$ cat src/rtl/mult_share_arbiter.sv
// Round-robin share of one signed SIZE x SIZE multiplier across NREQ requesters, 2-stage pipeline.
// Define MULT_SHARE_ARBITER_STATS_EN to add saturating stat_done / stat_stall counters.

module multiplier_bw_signed #(
    parameter int SIZE = 32
) (
    input  logic [SIZE-1:0]   i_a,
    input  logic [SIZE-1:0]   i_b,
    output logic [2*SIZE-1:0] o_y
);
    logic [2*SIZE-1:0] w_a_ext;
    logic [2*SIZE-1:0] w_b_ext;

    // Low 2*SIZE bits of the sign-extended product are the exact signed product.
    assign w_a_ext = {{SIZE{i_a[SIZE-1]}}, i_a};
    assign w_b_ext = {{SIZE{i_b[SIZE-1]}}, i_b};
    assign o_y     = w_a_ext * w_b_ext;
endmodule

module mult_share_arbiter #(
    parameter int SIZE = 32,
    parameter int NREQ = 4,
    localparam int IDW = (NREQ > 2) ? $clog2(NREQ) : 1
) (
    input  logic                 clk,
    input  logic                 rst_n,
    input  logic [NREQ-1:0]      req_valid,
    output logic [NREQ-1:0]      req_ready,
    input  logic [NREQ*SIZE-1:0] req_a,
    input  logic [NREQ*SIZE-1:0] req_b,
    output logic                 rsp_valid,
    input  logic                 rsp_ready,
    output logic [2*SIZE-1:0]    rsp_y,
    output logic [IDW-1:0]       rsp_id,
    output logic                 busy
`ifdef MULT_SHARE_ARBITER_STATS_EN
    ,
    output logic [31:0]          stat_done,
    output logic [31:0]          stat_stall
`endif
);
    logic              r_s1_v;
    logic [SIZE-1:0]   r_s1_a;
    logic [SIZE-1:0]   r_s1_b;
    logic [IDW-1:0]    r_s1_id;
    logic              r_s2_v;
    logic [2*SIZE-1:0] r_s2_y;
    logic [IDW-1:0]    r_s2_id;
    logic [IDW-1:0]    r_rr_ptr;

    logic              w_s2_en;
    logic              w_issue_ok;
    logic              w_gnt_vld;
    logic [IDW-1:0]    w_gnt_id;
    logic              w_xfer;
    logic [IDW-1:0]    w_rr_nxt;
    logic [2*SIZE-1:0] w_prod;

    assign w_s2_en    = !r_s2_v | rsp_ready;
    // Gated by rst_n so nothing can handshake while reset is held.
    assign w_issue_ok = rst_n & (!r_s1_v | w_s2_en);
    assign w_xfer     = w_issue_ok & w_gnt_vld;
    assign w_rr_nxt   = (w_gnt_id == IDW'(NREQ-1)) ? '0 : w_gnt_id + 1'b1;

    // Walk downward so the requester closest above rr_ptr wins.
    always_comb begin
        int idx;
        w_gnt_vld = 1'b0;
        w_gnt_id  = '0;
        for (int k = NREQ-1; k >= 0; k--) begin
            idx = int'(r_rr_ptr) + k;
            if (idx >= NREQ) idx = idx - NREQ;
            if (req_valid[idx]) begin
                w_gnt_vld = 1'b1;
                w_gnt_id  = IDW'(idx);
            end
        end
    end

    always_comb begin
        req_ready = '0;
        if (w_xfer) req_ready[w_gnt_id] = 1'b1;
    end

    multiplier_bw_signed #(.SIZE(SIZE)) u_mul (
        .i_a (r_s1_a),
        .i_b (r_s1_b),
        .o_y (w_prod)
    );

    always_ff @(posedge clk or negedge rst_n) begin
        if (!rst_n) begin
            r_s1_v   <= 1'b0;
            r_s1_a   <= '0;
            r_s1_b   <= '0;
            r_s1_id  <= '0;
            r_s2_v   <= 1'b0;
            r_s2_y   <= '0;
            r_s2_id  <= '0;
            r_rr_ptr <= '0;
        end else begin
            if (w_s2_en) begin
                r_s2_v <= r_s1_v;
                if (r_s1_v) begin
                    r_s2_y  <= w_prod;
                    r_s2_id <= r_s1_id;
                end
            end
            if (w_issue_ok) begin
                r_s1_v <= w_gnt_vld;
                if (w_gnt_vld) begin
                    r_s1_a   <= req_a[w_gnt_id*SIZE +: SIZE];
                    r_s1_b   <= req_b[w_gnt_id*SIZE +: SIZE];
                    r_s1_id  <= w_gnt_id;
                    r_rr_ptr <= w_rr_nxt;
                end
            end
        end
    end

    assign rsp_valid = r_s2_v;
    assign rsp_y     = r_s2_y;
    assign rsp_id    = r_s2_id;
    assign busy      = r_s1_v | r_s2_v;

`ifdef MULT_SHARE_ARBITER_STATS_EN
    logic [31:0] r_stat_done;
    logic [31:0] r_stat_stall;

    always_ff @(posedge clk or negedge rst_n) begin
        if (!rst_n) begin
            r_stat_done  <= '0;
            r_stat_stall <= '0;
        end else begin
            if (r_s2_v && rsp_ready && (r_stat_done != '1))
                r_stat_done <= r_stat_done + 1'b1;
            if (r_s2_v && !rsp_ready && (r_stat_stall != '1))
                r_stat_stall <= r_stat_stall + 1'b1;
        end
    end

    assign stat_done  = r_stat_done;
    assign stat_stall = r_stat_stall;
`endif
endmodule

$ cat config.mk
export PLATFORM = asap7
export DESIGN_NAME = mult_share_arbiter
export DESIGN_NICKNAME = d
export VERILOG_FILES = /design/src/rtl/mult_share_arbiter.sv
export SDC_FILE = /design/constraint.sdc
export NUM_CORES = 2
export LEC_CHECK = 0
export ABC_AREA = 1
export BUFFER_PORTS_ARGS = -buffer_cell BUFx2_ASAP7_75t_R
export CAP_MARGIN = 15
export CORE_UTILIZATION = 30
export CORNER = TC
export DETAILED_ROUTE_END_ITERATION = 16
export GPL_TIMING_DRIVEN = 0
export SYNTH_ARGS = -nofsm -noshare
export SYNTH_HDL_FRONTEND = slang
export SYNTH_SLANG_ARGS = --single-unit
$ cat constraint.sdc
# times in ps, capacitances in fF
create_clock -name clk -period 1700 [get_ports clk]
set_clock_uncertainty 15 [all_clocks]
set_input_delay 255 -clock clk [delete_from_list [all_inputs] [get_ports clk]]
set_output_delay 255 -clock clk [all_outputs]
set_load 1 [all_outputs]
# Word-level counts from Yosys, hierarchy flattened
# Index checks and enable logic that the tools add are counted.
# word_totals
reg_bits	136
in_bits	263
out_inout_bits	72
elab_cells	68
# op_classes
n_addsub	8
mul	1
order_cmp	10
eq_ne	1
shifts	2
muxes	28
n_bitwise	5
n_reduce_logical	5
# op_table
operator	count
indexed part select 128 x 8 -> 32 bit	2
< comparator 32 x 4 -> 1 bit (second input constant)	4
2-to-1 mux 32 bit	4
multiplier 32 x 32 -> 64 bit	1
2-to-1 mux 1 bit	13
subtractor 3 x 3 -> 4 bit (second input constant)	3
2-to-1 mux 2 bit	5
greater-or-equal comparator 3 bit (second input constant)	3
binary-select mux 1 bit (select 2 bit)	4
adder 2 x 2 -> 3 bit (second input constant)	2
2-to-1 mux 4 bit	1
AND reduction 2 bit	2
subtractor 2 x 3 -> 4 bit (second input constant)	1
adder 2 x 1 -> 3 bit (second input constant)	1
greater-or-equal comparator 2 x 3 -> 1 bit (second input constant)	1
< comparator 2 x 3 -> 1 bit (second input constant)	1
bitwise OR 1 bit	3
adder 2 x 1 -> 2 bit (second input constant)	1
AND 1 bit	2
demux 1 bit (select 2 bit)	1
== test 2 bit (second input constant)	1
greater-or-equal comparator 2 x 1 -> 1 bit (second input constant)	1
logical NOT 1 bit	2
logical AND 1 bit	1

# Depth between registers and ports, before layout
# depth
word_depth	15
ltp_mapped	33

# By module
# From an unflattened synthesis, not the netlist that was laid out.
# unflattened
hier_cells	6398
hier_area_um2	666.583
# modules_own_cells
module	instances	cells_per_inst	area_per_inst_um2
multiplier_bw_signed	1	5193	519.179
mult_share_arbiter	1	1205	147.404

# Least setup slack after synthesis
# OpenSTA, ideal clock, no wires.
# synth_timing
path_kind	reg-to-reg
start	register r_s1_a[31]
end	register r_s2_y[62] (netlist: rsp_y[62])
setup_time_ps	28.3
arrival_ps	1116.7
slack_ps	540.0
stages_incl_launch_ff	27
n_path_buf	3
period_less_slack_ps	1160.0
cell_sequence	DFFASRHQNx1 BUFx6f BUFx2 BUFx2 NOR2x1 XNOR2x2 NOR2x1 AO21x1 INVx1 FAx1 NOR2x1 AND2x2 NOR2x1 AO21x1 FAx1 INVx1 FAx1 FAx1 FAx1 XOR2x2 AND2x2 AND2x2 AND2x2 AOI221x1 OAI21x1 XOR2x2 OAI21x1
# synth_via
elab_chain_cells	1
# synth_rtl
element	line	text
start, declared	43	logic [SIZE-1:0] r_s1_a;
start signal, assigned	112	r_s1_a <= req_a[w_gnt_id*SIZE +: SIZE];
multiplier 32 x 32 -> 64 bit	17	assign o_y = w_a_ext * w_b_ext;
end signal, assigned	105	r_s2_y <= w_prod;
end, declared	47	logic [2*SIZE-1:0] r_s2_y;
# Every way passes these cells.
# A chain may end at the register's enable or synchronous reset.

# Worst setup path after layout
# Ends and elaborated chain as after synthesis.

==> results.yml <==
synth:
  syn_inst: 6027
  yosys-top-cells-area: "FAx1 (33%), NOR2x1 (15%), INVx1 (14%)"
  syn_avg_cell_area_um2: 0.105
  yosys_warnings: 1
  synth_cell_types: 37
  yosysTopAreaCell: "FAx1"
  ys_seq_area_share_pct: 8.17
  netlist.area_leader.share_pct: 33.2
  synth_seq_cells: 136
  syn_area_um2: 631
finish:
  fill_cells: 10300
  synthToLayoutAreaGrowth_pct: 8.65
  drive_gt1_share_pct: 20.3
  most-common-layout-cells: "INVx1 (1988), NOR2x1 (1112), FAx1 (1026)"
  seqCellArea_um2: 51.6
  antennaDiodeCount: 0
  nets: 7806
  multi_input_area_um2: 472
  final_common_cell: "INVx1"
floorplan:
  die_h_um: 47.9
  core-area_mm2: 0.00209
  die_w_um: 47.9
  dieArea_mm2: 0.00229
  ioPinCount: 335
  num_rows: 169
  initial_core_util_pct: 30.2
cts:
  postCtsHoldBufs: 0
  clk_pin_slew_ps: 16
  h-tree-depth: 4
  clk-insertion-delay-late_ps: 89
  tritoncts: "built"
  clk_path_buf_depth: 2
  post-cts-setup-buffers: 0
  cts.sinks: 136
  cts_buffers: 17
  clockRootBuffer: "BUFx16f"
  cts_resized: 0
setup_path:
  cp.required_ps: 1738
  crit_path_end_kind: "flop"
  critPathLaunchType: "flop"
  critical_path_class: "flop to flop"
  crit_arrival_ps: 1415
  path_max_fanout: 15
detailed_routing:
  vias_per_cell: 6.97
  drtIter0Drc: 1421
  totalWireLength_mm: 20.2
  remaining_drc_errors: 0
  num_vias: 48500
  final_antenna_net_count: 0
  wire_per_inst_um: 2.90
  drt_first_pass_iters: 5
grt:
  first_global_vias: 46000
  grt_pass1_wl_mm: 29.2
  overflow: 0
  grt_max_degree: 55
  track_usage_pct: 10.7
timing:
  setup_violations: 0
  finalSetupTns_ps: 0
  rsz0062_at_grt: "no"
  max_freq_mhz: 726
  min_period_over_period_pct: 81.0
  drv_slew: 0
  hold-worst-slack_ps: 41.6
  hold_viol_final: 0
  finalCriticalPeriod_ps: 1377
  slew_headroom_pct: 14.1
  worst_pin_slew_ps: 275
place:
  gp_congestion: 0.693
  port_buffers: 334
  hpwlAfterDp_mm: 17.8
status:
  status: "finished clean"
run:
  maxCapViolCount: 0
min_path:
  hold_class: "flop to flop"
worst max-delay path: stages, from the launching register on:
cell	delay [ps]
DFFASRHQNx1	58
BUFx6f	28
BUFx2	45
BUFx2	54
NOR2x1	30
XNOR2x2	39
NOR2x1	11
AO21x1	49
INVx1	31
FAx1	151
NOR2x1	43
AND2x2	31
NOR2x1	13
AO21x1	116
FAx1	89
INVx1	25
FAx1	69
FAx1	115
FAx1	92
XOR2x2	62
AND2x2	28
AND2x2	23
AND2x2	24
AOI221x1	20
OAI21x1	13
XOR2x2	29
OAI21x1	11
routing by layer:
metal	GRT usage, %	up-vias	wire [um]
M1	-	15600	-
M5	2.35	38	689
M4	6.10	466	3730
M3	20.9	4441	9450
M2	23.3	27900	6240
M6	0.168	2	61
M7	0.0581	-	13
final cells by class:
cell class | instances | share of cell area, %
Tap cell | 423 | 1.80
Buffer | 273 | 2.94
Clock inverter | 15 | 0.545
Inverter | 1994 | 12.7
Clock buffer | 17 | 1.07
Timing Repair Buffer | 336 | 3.68
Multi-Input combinational cell | 3623 | 68.8
Sequential cell | 136 | 7.52
Tie cell | 136 | 0.868
metrics by stage:
step / area [um^2] / cells / util [%] / setup WS, ps
3_3_place_gp: 673 / 6919 / 32.2 / 371
4_1_cts: 685 / 6953 / 32.8 / 366
3_5_place_dp: 674 / 6921 / 32.3 / 361
5_1_grt: 685 / 6953 / 32.8 / 299
6_report: 685 / 6953 / 32.8 / 323
2_1_floorplan: 637 / 6162 / - / 540
flip-flops by register name (all words and copies together), names as in the netlist:
name and flops:
r_s1_b 32, rsp_y 64, r_rr_ptr 2, rsp_id 2
r_s1_v 1, rsp_valid 1, r_s1_a 32, r_s1_id 2
synth_stat cells:
library cell / number
BUFx3: 6
AOI22x1: 2
OA21x2: 80
AND2x2: 229
AO21x1: 350
NAND3x1: 6
XNOR2x2: 37
OR2x2: 28
XOR2x1: 2
OR3x1: 9
NOR2x2: 4
XOR2x2: 277
INVx1: 1988
BUFx6f: 2
TIEHIx1: 1
OA211x2: 17
NAND2x1: 161
FAx1: 1026
NOR2x1: 1112
AO32x1: 55
MAJx2: 1
OAI22x1: 1
AO221x1: 31
OAI21x1: 70
AND3x1: 21
AO22x1: 17
AND2x4: 2
AOI221x1: 4
XNOR2x1: 4
NAND2x2: 2
AOI21x1: 71
OR4x1: 1
DFFASRHQNx1: 136
NOR3x1: 3
INVx2: 5
INVx3: 1
BUFx2: 265
final timing paths:
path,slack [ps],from,endpoint,depth (start not counted)
max,323,r_s1_a[31],rsp_y[62],26
min,42,rsp_y[0],rsp_y[0],1
max reg2reg,323,r_s1_a[31],rsp_y[62],26
min reg2reg,42,rsp_y[0],rsp_y[0],1
max in group asynchronous,1341,rst_n,r_s1_a[18],2
min in group asynchronous,174,rst_n,rsp_y[13],1
logic make-up after synthesis:
logic type | count (synthesis) | synth area share, %
other cells | 1 | 0.00693
xor+xnor | 320 | 8.15
buf+inv | 2267 | 17.0
simple gates | 1578 | 22.1
compound gates | 698 | 11.4
fa+ha+maj | 1027 | 33.2
flops | 136 | 8.17
Power is left out: the tool's default activity adds up to more than one toggle a clock period on the data nets, which glitch-free logic cannot reach.
